## config.mk

```make
export PLATFORM = asap7
export DESIGN_NAME = ledbus_rx
export DESIGN_NICKNAME = d
export VERILOG_FILES = /design/src/rtl/ledbus_rx.sv
export SDC_FILE = /design/constraint.sdc
export NUM_CORES = 1
export LEC_CHECK = 0
export ABC_CLOCK_PERIOD_IN_PS = 815
export BUFFER_PORTS_ARGS = -buffer_cell BUFx2_ASAP7_75t_R
export CAP_MARGIN = 20
export CORE_ASPECT_RATIO = 1.5
export CORE_MARGIN = 2.5
export CORE_UTILIZATION = 55
export CORNER = TC
export DETAILED_ROUTE_END_ITERATION = 16
export GPL_TIMING_DRIVEN = 0
export PLACE_DENSITY = 0.75
export SYNTH_ARGS = -nofsm -noshare
export SYNTH_HDL_FRONTEND = slang
export SYNTH_SLANG_ARGS = --single-unit
```

## constraint.sdc

```tcl
# times in ps, capacitances in fF
create_clock -name CLK -period 815 [get_ports CLK]
set_input_delay 122.25 -clock CLK [delete_from_list [all_inputs] [get_ports CLK]]
set_output_delay 122.25 -clock CLK [all_outputs]
set_load 0.5 [all_outputs]
```

## src/rtl/ledbus_rx.sv

```systemverilog
// Receive end of a two-wire LED display bus (TM1640-style): sync, start/stop
// detection, byte deserialiser, command decode, 2**ADDR_W x 8 display RAM.
// Optional glitch filter on the synced lines: define LEDBUS_GLITCH_FILTER_EN.
module ledbus_rx #(
  parameter int ADDR_W        = 4,
  parameter int FILTER_CYCLES = 3
) (
  input  logic              CLK,
  input  logic              RST,
  input  logic              i_SCLK,
  input  logic              i_DIN,
  input  logic [ADDR_W-1:0] i_rd_addr,
  output logic [7:0]        o_rd_data,
  output logic              o_wr_valid,
  output logic [ADDR_W-1:0] o_wr_addr,
  output logic [7:0]        o_wr_data,
  output logic              o_disp_on,
  output logic [2:0]        o_brightness,
  output logic              o_auto_inc,
  output logic              o_busy,
  output logic              o_frame_err
);

  typedef enum logic [1:0] {S_IDLE, S_CMD, S_DATA, S_SKIP} state_t;

  if (FILTER_CYCLES < 1 || FILTER_CYCLES > 15 || ADDR_W < 1 || ADDR_W > 8) begin : g_param_check
    $error("ledbus_rx: FILTER_CYCLES must be 1..15 and ADDR_W 1..8");
  end

  logic sclk_s1, sclk_s2, din_s1, din_s2;
  logic sclk_c, din_c;
  logic sclk_h, din_h;
  logic ev_rise, ev_start, ev_stop, ev_din;

  // Sync flops clear to 0 so a reset released mid-frame cannot fake a start:
  // a 0->1 DIN change seen together with SCLK never satisfies the start rule.
  always_ff @(posedge CLK) begin
    if (RST) begin
      sclk_s1 <= 1'b0;
      sclk_s2 <= 1'b0;
      din_s1  <= 1'b0;
      din_s2  <= 1'b0;
    end else begin
      // NOTE: non-blocking assignments make each flop take the previous stage's old value.
      sclk_s1 <= i_SCLK;
      sclk_s2 <= sclk_s1;
      din_s1  <= i_DIN;
      din_s2  <= din_s1;
    end
  end

`ifdef LEDBUS_GLITCH_FILTER_EN
  logic [3:0] sclk_run, din_run;
  logic       sclk_f, din_f;

  // A filtered line follows the synced line only after FILTER_CYCLES differing samples in a row.
  always_ff @(posedge CLK) begin
    if (RST) begin
      sclk_run <= '0;
      din_run  <= '0;
      sclk_f   <= 1'b0;
      din_f    <= 1'b0;
    end else begin
      if (sclk_s2 == sclk_f) begin
        sclk_run <= '0;
      end else if (sclk_run == 4'(FILTER_CYCLES - 1)) begin
        sclk_f   <= sclk_s2;
        sclk_run <= '0;
      end else begin
        sclk_run <= sclk_run + 4'd1;
      end
      if (din_s2 == din_f) begin
        din_run <= '0;
      end else if (din_run == 4'(FILTER_CYCLES - 1)) begin
        din_f   <= din_s2;
        din_run <= '0;
      end else begin
        din_run <= din_run + 4'd1;
      end
    end
  end

  assign sclk_c = sclk_f;
  assign din_c  = din_f;
`else
  assign sclk_c = sclk_s2;
  assign din_c  = din_s2;
`endif

  // History flops plus a registered event stage.
  always_ff @(posedge CLK) begin
    if (RST) begin
      sclk_h   <= 1'b0;
      din_h    <= 1'b0;
      ev_rise  <= 1'b0;
      ev_start <= 1'b0;
      ev_stop  <= 1'b0;
      ev_din   <= 1'b0;
    end else begin
      sclk_h   <= sclk_c;
      din_h    <= din_c;
      ev_rise  <= sclk_c & ~sclk_h;
      ev_start <= sclk_c & sclk_h & din_h & ~din_c;
      ev_stop  <= sclk_c & sclk_h & ~din_h & din_c;
      ev_din   <= din_c;
    end
  end

  state_t            state;
  logic [2:0]        bit_cnt;
  logic [2:0]        rise_cnt;
  logic [7:0]        shreg;
  logic [7:0]        byte_next;
  logic [ADDR_W-1:0] addr;
  logic              ram_we;

  always_comb begin
    // NOTE: default assignment first, so the partial-index write below cannot infer a latch.
    byte_next          = shreg;
    byte_next[bit_cnt] = ev_din;
  end

  assign ram_we = ~RST & ev_rise & ~ev_start & ~ev_stop & (state == S_DATA) & (bit_cnt == 3'd7);

  // Every stop is preceded by its own SCLK rise; rise_cnt holds the bit count
  // from before that rise so a clean stop after a whole byte is not an error.
  always_ff @(posedge CLK) begin
    o_wr_valid  <= 1'b0;
    o_frame_err <= 1'b0;
    if (RST) begin
      state        <= S_IDLE;
      bit_cnt      <= '0;
      rise_cnt     <= '0;
      shreg        <= '0;
      addr         <= '0;
      o_wr_addr    <= '0;
      o_wr_data    <= '0;
      o_disp_on    <= 1'b0;
      o_brightness <= '0;
      o_auto_inc   <= 1'b1;
      o_busy       <= 1'b0;
    end else if (ev_start) begin
      state    <= S_CMD;
      bit_cnt  <= '0;
      rise_cnt <= '0;
      o_busy   <= 1'b1;
    end else if (ev_stop) begin
      if (state != S_IDLE) begin
        state    <= S_IDLE;
        bit_cnt  <= '0;
        rise_cnt <= '0;
        o_busy   <= 1'b0;
        if (rise_cnt != 3'd0) o_frame_err <= 1'b1;
      end
    end else if (ev_rise && state != S_IDLE) begin
      shreg    <= byte_next;
      rise_cnt <= bit_cnt;
      bit_cnt  <= bit_cnt + 3'd1;
      if (bit_cnt == 3'd7) begin
        case (state)
          S_CMD: begin
            case (byte_next[7:6])
              2'b01: begin
                o_auto_inc <= ~byte_next[2];
                state      <= S_SKIP;
              end
              2'b10: begin
                o_disp_on    <= byte_next[3];
                o_brightness <= byte_next[2:0];
                state        <= S_SKIP;
              end
              2'b11: begin
                addr  <= byte_next[ADDR_W-1:0];
                state <= S_DATA;
              end
              default: begin
                o_frame_err <= 1'b1;
                state       <= S_SKIP;
              end
            endcase
          end
          S_DATA: begin
            o_wr_valid <= 1'b1;
            o_wr_addr  <= addr;
            o_wr_data  <= byte_next;
            if (o_auto_inc) addr <= addr + ADDR_W'(1);
          end
          S_SKIP:  o_frame_err <= 1'b1;
          default: ;
        endcase
      end
    end
  end

  logic [7:0] mem [2**ADDR_W];

  // NOTE: the RAM has no reset; display contents survive RST, and resetting arrays blocks RAM inference.
  always_ff @(posedge CLK) begin
    if (ram_we) mem[addr] <= byte_next;
  end

  // A read colliding with a write returns the old contents.
  always_ff @(posedge CLK) begin
    if (RST) o_rd_data <= '0;
    else     o_rd_data <= mem[i_rd_addr];
  end

endmodule
```

# After elaboration in Yosys (flattened, before gate mapping)
# Memories as Yosys holds them, arrays and structs flattened. A register that Yosys moved wholly into a read port is not among the register bits.
# Index checks and enable logic that the tools add are counted.
totals:
  out_inout_bits: 28
  mem_bits_rw: 128
  mem_count: 1
  elab_cells: 115
  latchBits: 0
  romBits: 0
  reg_bits: 49
  inputBits: 8
memory_table:
  columns: ["name", "depth", "width", "read_ports", "rd_ports_with_merged_regs", "wr", "line", "rtl"]
  rows:
  - ["mem", 16, 8, 1, 1, 1, "195", "logic [7:0] mem [2**ADDR_W];"]
op_classes:
  shift: 0
  eq_ne: 11
  div: 0
  n_reduce_logical: 25
  muxes: 31
  bitwise_logic: 20
  order_cmp: 2
  addsub: 2
  n_mul: 0
ops:
  columns: ["op", "count"]
  rows:
  - ["1-bit 2-to-1 mux", 15]
  - ["3-bit 2-to-1 mux", 5]
  - ["2-bit nonzero test", 7]
  - ["6-bit AND reduction", 2]
  - ["3-bit nonzero test", 4]
  - ["1-bit AND", 11]
  - ["2-bit 2-to-1 mux", 5]
  - ["1-bit NOT", 9]
  - ["8-bit bitwise mux", 1]
  - ["2-bit == test (second input constant)", 4]
  - ["4-bit 2-to-1 mux", 2]
  - ["4-bit case mux with 2 select lines", 1]
  - ["4-bit AND reduction", 2]
  - ["7-bit AND reduction", 1]
  - ["5-bit AND reduction", 1]
  - ["5-bit OR reduction", 1]
  - ["4-bit by 1-bit adder with 4-bit output (second input constant)", 1]
  - ["2-bit by 1-bit == test with 1-bit output (second input constant)", 2]
  - ["3-bit by 4-bit < comparator with 1-bit output (second input constant)", 1]
  - ["2-bit inequality test (second input constant)", 2]
  - ["2-bit AND reduction", 2]
  - ["3-bit by 1-bit adder with 3-bit output (second input constant)", 1]
  - ["1-bit demux with 3-bit select", 1]
  - ["3-bit == test (second input constant)", 1]
  - ["other kinds (8)", 9]

# Longest topological paths before layout
# Gate-level depths: netlist of run 1.
depth:
  word_depth: 12
  ltp_mapped: 11
  ltp_nobuf: 6

# Worst setup path after synthesis of run 1
# No wires, ideal clock.
synth_path:
  kind: "register to register"
  startpoint: "register bit_cnt[2]"
  endpoint: "memory mem[7][6]"
  t_arrival_ps: 351.5
  required_ps: 797.0
  path_buffers: 5
  setup_ps: 18.0
  path_slack_ps: 445.5
  path_stages_with_launch: 12
  path_cell_list: "DFFHQNx1 > BUFx6f > OR3x1 > BUFx6f > OR5x1 > BUFx3 > OR3x1 > OR4x1 > BUFx6f > BUFx12f > NAND2x1 > OA21x2"
synth_via:
  elab_chain_cells: 5
  word_cells_on_any_way: 10
  cone_classes: "order compare (2); eq/ne (1); mux (5); bitwise (1); reduce/logical (1)"
synth_lines:
  columns: ["item", "line", "rtl"]
  rows:
  - ["start: declaration", "110", "logic [2:0] bit_cnt;"]
  - ["start signal: assignment", "158", "bit_cnt <= bit_cnt + 3'd1;"]
  - ["3-bit by 4-bit < comparator with 1-bit output (not written as such) / 3-bit by 1-bit >= comparator with 1-bit output (equally long branches)", "120", "byte_next[bit_cnt] = ev_din;"]
  - ["1-bit logical AND (not written as such)", "120", null]
  - ["1-bit 2-to-1 mux (not written as such)", "120", null]
  - ["1-bit demux with 3-bit select", "120", null]
  - ["8-bit bitwise mux", "120", null]
  - ["end: declaration", "195", null]
# Parallel ways exist; a longest one is shown, timed or not.

# Final worst setup path of run 1
# Ends and elaborated chain as after synthesis.

==> results of run 1 <==
routing by layer:
layer  GRT usage [%]  vias up  wire [um]
M1                 -     3414          -
M7                 0        -          0
M4              2.37       39        194
M5              1.78        0         49
M2              15.1     4742        945
M3              17.7      349       1420
M6                 0        0          0
final cells by class:
type | instances | share of cell area [%]
plain buffers | 91 | 5.40
clock buffers | 25 | 3.49
clock inverters | 7 | 0.431
inverters | 90 | 2.84
multi-input cells | 634 | 44.3
flip-flops and latches | 185 | 38.9
well taps | 136 | 2.86
repair buffers | 34 | 1.79
cell usage in the layout, fill, tap and decap left out, types with 5 or more instances in the layout:
master	Yosys	routed
NAND2x1	201	201
DFFHQNx1	185	185
OA21x2	160	160
BUFx2	72	107
INVx1	90	90
OA211x2	68	68
OR3x1	44	44
AND2x2	37	37
AO21x1	33	33
BUFx10	0	19
OAI21x1	18	18
NOR2x1	15	15
AND3x1	15	15
BUFx3	13	13
OR2x2	10	10
OR4x1	8	8
OR5x1	7	7
AOI21x1	5	5
how the worst min path moves through the flow:
| stage | from | end | slack [ps] | depth (start not counted) |
|---|---|---|---|---|
| CTS | din_s1 | din_c | 50 | 1 |
| finish | din_s1 | din_c | 50 | 1 |
| global route | i_DIN | din_s1 | 49 | 2 |
| floorplan | din_s1 | din_c | 49 | 1 |
| global placement | din_s1 | din_c | 49 | 1 |
| detailed placement | sclk_s1 | sclk_c | 50 | 1 |
registers in the layout, summed over array words and instances (netlist names), 2 cells and up:
register	count
shreg	8
mem	128
o_wr_data	8
bit_cnt	3
addr	4
o_rd_data	8
o_brightness	3
state	2
rise_cnt	3
o_wr_addr	4
cells by family (layout without fill, tap and decap cells):
family                    Yosys count  in the layout  synth area share, %
and+or+nand+nor                   339            339                 23.7
AOI/OAI and AO/OA                 294            294                 24.7
DFF                               185            185                 42.5
buffers and inverters             181            247                 9.01
xor gates and xnor gates            1              1                0.126
power groups by stage:
stage | logic (mW) | registers [mW] | clock network (mW)
floorplan | 0.0481 | 0.287 | 0
global placement | 0.0555 | 0.288 | 0
detailed placement | 0.0559 | 0.288 | 0
CTS | 0.0561 | 0.280 | 0.227
global route | 0.0587 | 0.280 | 0.235
finish | 0.0562 | 0.280 | 0.226
Yosys cell counts (all sizes together), types with 2 or more instances:
library cell / n
OAI22: 4
OA21: 160
AOI21: 5
OR3: 44
OAI21: 18
INV: 90
OR2: 10
OA211: 68
NOR2: 15
NAND2: 201
OR5: 7
AO21: 33
AND4: 2
AO32: 3
AND3: 15
DFFHQN: 185
OR4: 8
BUF: 91
AND2: 37
==> run_results.csv, run 1 <==
group,metric,value,unit
run_status,status,"complete, no violations",
floorplan,die_w,17.4,um
cts,ctsResizeCount,0,
final_layout,n_fill_cell,1217,
cts,cts_buffer_depth,2,
sta,rsz0062_at_grt,"no",
routing,drc_errors,0,
grt,grt_max_degree,17,
worst_setup_path,reg2regPathDepth,11,
routing,drt_iter0_drc,145,
routing,viasPerCell,7.11,
worst_setup_path,crit_top_cell,"BUFx6f",
routing,via_count,8544,
final_layout,stdcell_count,1202,
power_and_ir_drop,clock_power_share,40.3,%
cts,clk_pin_slew_worst_paths,18,ps
yosys,yosysSeqAreaShare,42.5,%
sta,final.min_clock_period,398,ps
worst_setup_path,worstSetupPathType,"reg2reg",
worst_setup_path,crit_family,"simple AND/OR/NAND/NOR gates",
routing,firstDrtPassIters,4,
final_layout,final_cell_area,139,um^2
final_layout,regArea,53.9,um^2
grt,track_usage,7.71,%
floorplan,die_y,23.6,um
yosys,yosysWarnings,1,
floorplan,coreArea,226,um^2
hold_path,hp-class,"reg2reg",
worst_setup_path,rr_endpoint,"mem[7][6]",
yosys,syn_avg_cell_area,0.127,um^2
yosys,synth_fp_nets,1008,
floorplan,rows,68,
routing,post_drt_wl_per_cell,2.17,um
worst_setup_path,start_kind,"flop",
yosys,synthDistinctLibCells,26,
place,placedCellCount,1170,
power_and_ir_drop,peakVddDrop,1.64,mV
final_layout,utilization,61.4,%
final_layout,drive_gt1_share,40.7,%
worst_setup_path,endpoint,"mem[7][6]",
worst_setup_path,r2r-start,"bit_cnt[2]",
cts,cts_htree_levels,4,
grt,grt_pass1_wl,4060,um
floorplan,io_pins,36,
yosys,synth_seq_cells,185,
worst_setup_path,cp.depth,11,
sta,setup-tns-final,0,ps
cts,cts-buffers-inserted,17,
place,dp_hpwl,1940,um
routing,ant_nets,0,
power_and_ir_drop,power_density,4050,nW/um^2
floorplan,dieArea,411,um^2
power_and_ir_drop,internal_power,428,uW
power_and_ir_drop,p_sw_share,23.8,%
cts,cts_root_buf,"BUFx4",
power_and_ir_drop,p_seq_share,49.7,%
worst_setup_path,slowest_delay,53,ps
floorplan,start_util,56.1,%
sta,fmax,2510,MHz
final_layout,area_delta_synth_final,9.37,%
cts,cts_tree,"built",
sta,setup_viol,0,
power_and_ir_drop,p_switching,134,uW
sta,slew_headroom,73.3,%
cts,cts_hold_buf,0,
worst_setup_path,arrival,469,ps
worst_setup_path,cp_slowest_cell,"DFFHQNx1",
routing,routed_wl,2610,um
power_and_ir_drop,power,562,uW
place,gp_congestion,0.568,
sta,slew_violations,0,
yosys,syn_inst,1000,
sta,tightest_slew,85.4,ps
final_layout,multiInputGateArea,61.5,um^2
worst_setup_path,crit_chain,"BUFx6f, OR3x1, BUFx6f, OR5x1, BUFx3, OR3x1, OR4x1, BUFx6f, BUFx12f, NAND2x1, OA21x2",
sta,setup_ws,417,ps
grt,grt_overflow,0,
worst_setup_path,critPathCaptureType,"flop",
yosys,synth_top_area_cell,"DFFHQNx1",
place,pre_cts_ws,420,ps
worst_setup_path,crit_start,"bit_cnt[2]",
yosys,synth_area_leaders,"DFFHQNx1, NAND2x1, OA21x2",
worst_setup_path,cp_num_buf_inv,5,
worst_setup_path,cp_data_required_time,886,ps
final_layout,antenna_cells,0,
place,dpl_cell_area,133,um^2
yosys,synth_top_area_share,42.5,%
sta,finalCritPeriodShare,48.9,%
place,port_buffers,34,
worst_setup_path,rrSetupSlack,417,ps
cts,clock-sinks,185,
power_and_ir_drop,cellLeakagePower,125,nW
cts,clk_latency,86,ps
cts,postCtsSetupRepairBufs,0,
run,maxCapViolations,0,
yosys,synthArstFlopShare,0,%
sta,skew,6.48,ps
yosys,synth.cell_area,127,um^2
sta,hold_slack,49.7,ps
sta,hold_viol,0,
grt,grt_pass1_vias,7840,
worst_setup_path,crit_fanout,10,
yosys,ys.flop_type,"DFFHQNx1",
final_layout,layout.nets,1061,
power_and_ir_drop,combPwrFrac,10.0,%
No activity file was read; power rests on OpenSTA's default activity.
==> run 2: changes to the inputs <==
--- a/config.mk
+++ b/config.mk
@@ -5,7 +5,7 @@
 export SDC_FILE = /design/constraint.sdc
 export NUM_CORES = 1
 export LEC_CHECK = 0
-export ABC_CLOCK_PERIOD_IN_PS = 815
+export ABC_CLOCK_PERIOD_IN_PS = 320
 export BUFFER_PORTS_ARGS = -buffer_cell BUFx2_ASAP7_75t_R
 export CAP_MARGIN = 20
 export CORE_ASPECT_RATIO = 1.5
@@ -14,7 +14,7 @@
 export CORNER = TC
 export DETAILED_ROUTE_END_ITERATION = 16
 export GPL_TIMING_DRIVEN = 0
-export PLACE_DENSITY = 0.75
+export PLACE_DENSITY = 0.78
 export SYNTH_ARGS = -nofsm -noshare
 export SYNTH_HDL_FRONTEND = slang
 export SYNTH_SLANG_ARGS = --single-unit
==> constraint.sdc (replaced) <==
# times in ps, capacitances in fF
create_clock -name CLK -period 320 [get_ports CLK]
set_input_delay 48 -clock CLK [delete_from_list [all_inputs] [get_ports CLK]]
set_output_delay 48 -clock CLK [all_outputs]
set_load 0.5 [all_outputs]
==> run 2 against run 1 <==
The run now ends with negative setup slack unresolved. Fmax grew 18%. Combinational power rose to 2.7 times the previous value. Design area up 8.5%. Sequential power increased to 2.6 times the previous value. Non-clock buffer count increased by 44. Global-route usage increased by 0.68 points. Clock skew rose by 2.1 ps. Worst setup slack lost 440 ps. Worst hold slack lost 36 ps. Critical path depth down 1. Critical path type unchanged.
==> run_results.csv, run 2 (same netlist as run 1, synthesis figures left out) <==
group,metric,value,unit
routing,m3_length,1540,um
routing,viasPerCell,7.16,
final_layout,drive_gt1_share,47.5,%
sta,rsz0062_at_grt,"yes",
power_and_ir_drop,power,1.42,mW
power_and_ir_drop,peakVddDrop,3.65,mV
cts,clock-sinks,185,
final_layout,registers.top_by_ff_count,"mem",
grt,grt_pass1_vias,8336,
final_layout,regArea,53.9,um^2
worst_setup_path,critPathCaptureType,"flop",
final_layout,multiInputGateArea,64.5,um^2
cts,cts_root_buf,"BUFx4",
routing,ant_nets,0,
sta,slew_violations,0,
floorplan,dieArea,411,um^2
final_layout,utilization,66.6,%
floorplan,die_w,17.4,um
grt,grt_overflow,0,
floorplan,rows,68,
final_layout,stdcell_count,1246,
worst_setup_path,crit_fanout,9,
final_layout,layout.nets,1105,
hold_path,hp-class,"in2reg",
grt,track_usage,8.38,%
routing,drt_iter0_drc,181,
sta,fmax,2950,MHz
sta,finalCritPeriodShare,106,%
routing,post_drt_wl_per_cell,2.27,um
floorplan,start_util,56.1,%
place,gp_congestion,0.554,
sta,tightest_slew,68.9,ps
sta,slew_headroom,78.5,%
power_and_ir_drop,cellLeakagePower,155,nW
final_layout,largest_reg_flops,128,
grt,grt_max_degree,17,
floorplan,die_y,23.6,um
run_status,failed_checks,"negative setup slack",
final_layout,final_cell_mix,"DFFHQNx1, OA21x2, NAND2x1, BUFx2, INVx1",
routing,routed_wl,2820,um
worst_setup_path,arrival,411,ps
final_layout,final_common_cell,"DFFHQNx1",
cts,clk_latency,88,ps
cts,clk_pin_slew_worst_paths,18,ps
sta,setup-tns-final,-378,ps
final_layout,area_delta_synth_final,18.7,%
worst_setup_path,start_kind,"flop",
power_and_ir_drop,power_density,9430,nW/um^2
worst_setup_path,worstSetupPathType,"reg2reg",
cts,cts_buffer_depth,2,
run_status,status,"finished, violations left",
routing,route.m4.wl,242,um
place,port_buffers,34,
grt,grt_pass1_wl,4390,um
final_layout,n_fill_cell,1167,
cts,cts_htree_levels,4,
sta,skew,8.56,ps
floorplan,coreArea,226,um^2
cts,cts-buffers-inserted,17,
routing,firstDrtPassIters,4,
sta,setup_ws,-18.6,ps
cts,cts_tree,"built",
routing,wl_m2,971,um
routing,via_count,8924,
place,pre_cts_ws,-63.2,ps
worst_setup_path,cp_data_required_time,392,ps
place,placedCellCount,1170,
sta,final.min_clock_period,339,ps
run,maxCapViolations,0,
floorplan,io_pins,36,
final_layout,antenna_cells,0,
sta,setup_viol,43,
place,dp_hpwl,2000,um
routing,drc_errors,0,
sta,hold_viol,0,
run 2: changes by cell type in the layout (fill, tap and decap cells not counted), sizes merged:
cell and delta:
BUF +43, INV +1
run 2: worst max-delay path: stages (launching register included):
cell and delay (ps):
DFFHQNx1 55, BUFx6f 24, INVx2 11, OR5x1 53, BUFx6f 23, OR3x1 36, OR4x1 39, BUFx6f 24
BUFx12f 21, NAND2x1 10, OA21x2 22
run 2: path summary, 6_finish.rpt:
kind                startpoint      endpoint  slack (ps)  cells past startpoint
setup reg to reg      state[0]    mem[11][6]         -19                     10
setup / recovery      state[0]    mem[11][6]         -19                     10
hold / removal    i_rd_addr[3]  o_rd_data[1]          13                      3
hold reg to reg        sclk_s1        sclk_c          50                      1
run 2: where the power goes:
group | total, mW | switching [mW] | leakage (nW) | internal [mW]
Sequential | 0.715 | 0.0236 | 42.0 | 0.692
Combinational | 0.149 | 0.0646 | 106 | 0.0843
Clock | 0.555 | 0.257 | 7.39 | 0.298
run 2: cell type report:
type,count,area share (%)
buffer,85,6.83
clock buffer,24,2.99
tap,136,2.63
clock inverter,8,0.455
multi-input combinational,634,42.8
inverter,90,2.63
timing repair buffer,84,5.82
sequential,185,35.8
run 2: what timing repair did:
| action | CTS | global route |
|---|---|---|
| pin swaps | 10 | 7 |
| setup buffers | 27 | 9 |
| hold buffers | 4 | 0 |
| cloned | 12 | 0 |
| endpoints found under the hold margin | 2 | 0 |
| gates resized for setup | 49 | 20 |
| setup endpoints to repair | 122 | 143 |
run 2: per-layer routing:
metal | vias to the layer above | GRT usage, % | part of all wire (%)
M1 | 3502 | - | -
M2 | 4920 | 16.5 | 34
M3 | 447 | 19.0 | 55
M4 | 55 | 2.72 | 8.6
M5 | 0 | 1.96 | 2.3
M6 | 0 | 0 | 0
M7 | - | 0 | 0
run 2: stage by stage:
stage               cell area, um^2  hold WS [ps]
floorplan                       131          48.9
global placement                137          49.1
detailed placement              137          50.0
CTS                             150          8.04
global route                    151          8.31
finish                          151          13.4
==> run 3: changes to the inputs <==
--- a/config.mk
+++ b/config.mk
@@ -8,7 +8,6 @@
 export ABC_CLOCK_PERIOD_IN_PS = 320
 export BUFFER_PORTS_ARGS = -buffer_cell BUFx2_ASAP7_75t_R
 export CAP_MARGIN = 20
-export CORE_ASPECT_RATIO = 1.5
 export CORE_MARGIN = 2.5
 export CORE_UTILIZATION = 55
 export CORNER = TC
==> run 3 against run 2 <==
The flow still finishes with violations (negative setup slack). Sequential power hardly changed. Largest power group unchanged. Sequential cell count did not move. Critical endpoint is now mem[7][6]. Worst setup slack lost 3.2 ps. Worst hold slack worse by 1.4 ps. Final cell count shrank 2.2%.
==> run_results.csv, run 3 (same netlist as run 1, synthesis figures left out) <==
group,metric,value,unit
final_layout,final_cell_mix,"DFFHQNx1, NAND2x1, OA21x2, INVx1, BUFx2",
sta,rsz0062_at_grt,"yes",
final_layout,final_cell_area,150,um^2
sta,finalCritPeriodShare,107,%
routing,route.m4.wl,255,um
floorplan,dieArea,408,um^2
sta,setup-tns-final,-565,ps
final_layout,drive_gt1_share,46.3,%
place,gp_congestion,0.574,
floorplan,die_y,20.2,um
routing,via_count,9047,
grt,track_usage,7.96,%
final_layout,final_common_cell,"DFFHQNx1",
cts,cts_buffer_depth,2,
routing,ant_nets,0,
sta,skew,7.88,ps
sta,slew_violations,0,
floorplan,coreArea,225,um^2
final_layout,registers.top_by_ff_count,"mem",
final_layout,antenna_cells,0,
worst_setup_path,critPathCaptureType,"flop",
place,dpl_cell_area,137,um^2
cts,cts-buffers-inserted,17,
floorplan,die_w,20.2,um
routing,post_drt_wl_per_cell,2.25,um
hold_path,min_path_cells,3,
power_and_ir_drop,power_density,10100,nW/um^2
worst_setup_path,crit_start,"ev_stop",
cts,clk_latency,88,ps
final_layout,layout.nets,1104,
routing,viasPerCell,7.42,
sta,tightest_slew,66.4,ps
routing,wl_m2,1070,um
worst_setup_path,cp_data_required_time,392,ps
floorplan,io_pins,36,
sta,fmax,2930,MHz
floorplan,start_util,56.5,%
cts,clock-sinks,185,
place,port_buffers,34,
cts,cts_root_buf,"BUFx4",
hold_path,min_from,"i_rd_addr[3]",
sta,hold_viol,0,
place,dp_hpwl,1900,um
sta,final.min_clock_period,342,ps
grt,grt_pass1_vias,7882,
final_layout,area_delta_synth_final,18.3,%
worst_setup_path,crit_fanout,6,
hold_path,hold_path_end,"o_rd_data[1]",
worst_setup_path,rrSetupSlack,-22,ps
routing,m3_length,1390,um
cts,clk_pin_slew_worst_paths,20,ps
cts,cts_tree,"built",
routing,routed_wl,2750,um
run_status,failed_checks,"negative setup slack",
routing,firstDrtPassIters,3,
floorplan,rows,55,
sta,slew_headroom,79.2,%
final_layout,largest_reg_flops,128,
routing,drt_iter0_drc,183,
run_status,status,"finished, violations left",
worst_setup_path,rr_endpoint,"mem[7][6]",
worst_setup_path,arrival,414,ps
cts,cts_htree_levels,4,
power_and_ir_drop,peakVddDrop,5.32,mV
sta,setup_viol,69,
hold_path,hp-class,"in2reg",
grt,grt_pass1_wl,4190,um
run,maxCapViolations,0,
sta,setup_ws,-21.9,ps
worst_setup_path,r2r-start,"ev_stop",
grt,grt_overflow,0,
worst_setup_path,worstSetupPathType,"reg2reg",
grt,grt_max_degree,18,
power_and_ir_drop,cellLeakagePower,155,nW
power_and_ir_drop,power,1.52,mW
worst_setup_path,start_kind,"flop",
worst_setup_path,reg2regPathDepth,9,
routing,drc_errors,0,
run 3: cell count changes in the layout (fill, tap and decap cells not counted), sizes merged:
cell | before | now
INV | 98 | 96
BUF | 193 | 191
CKINVDC | 0 | 3
run 3: worst max path at each step:
| stage | endpoint | slack [ps] | cells after the start |
|---|---|---|---|
| 6_report | mem[7][6] | -22 | 9 |
| 3_5_place_dp | mem[7][6] | -63 | 11 |
| 3_3_place_gp | mem[7][6] | -62 | 11 |
| 2_1_floorplan | mem[11][6] | -40 | 11 |
| 4_1_cts | mem[7][6] | -40 | 11 |
| 5_1_grt | mem[7][3] | -29 | 9 |
run 3: worst max-delay path: stages (launching register included):
cell,delay [ps]
DFFHQNx1,73
NAND2x1,19
OR5x1,54
BUFx6f,23
OR3x1,33
OR4x1,44
BUFx6f,26
BUFx12f,20
NAND2x2,9
OA21x2,23
run 3: what timing repair did:
| action | 4_1_cts | 5_1_grt |
|---|---|---|
| endpoints found under the setup margin | 124 | 144 |
| cloned | 6 | 0 |
| hold endpoints to repair | 2 | 0 |
| setup buffers | 20 | 18 |
| hold buffers | 4 | 0 |
| resized for setup | 24 | 28 |
| pin swaps | 11 | 12 |
run 3: per-stage QoR:
step	std cells	hold slack, ps	util (%)	setup WS (ps)
5_1_grt	1219	9.71	66.9	-29.4
6_report	1219	12.0	66.9	-21.9
3_5_place_dp	1144	49.2	60.9	-62.6
4_1_cts	1204	10.1	65.8	-40.2
2_1_floorplan	1000	48.9	-	-40.1
3_3_place_gp	1144	49.3	60.9	-62.3
run 3: area by class of cell:
| class | instances | area (um^2) |
|---|---|---|
| plain buffers | 86 | 10.3 |
| clock buffers | 23 | 5.31 |
| clock inverters | 9 | 1.63 |
| fillers | 1159 | 74.4 |
| inverters | 90 | 3.98 |
| multi-input cells | 634 | 63.6 |
| flip-flops and latches | 185 | 53.9 |
| well taps | 110 | 3.21 |
| repair buffers | 82 | 8.11 |
run 3: metal layers:
metal  up-vias  global-route usage [%]  share of wire, %
M1        3500                       -                 -
M2        4998                    18.8                39
M3         508                    16.4                51
M4          39                    1.99               9.3
M5           2                    1.12              0.95
M6           0                       0                 0
M7           -                       0                 0
run 3: power breakdown:
group / switching [mW] / total, mW / internal (mW)
clock network: 0.286 / 0.656 / 0.370
logic: 0.0643 / 0.148 / 0.0832
registers: 0.0226 / 0.713 / 0.690
total: 0.373 / 1.52 / 1.14
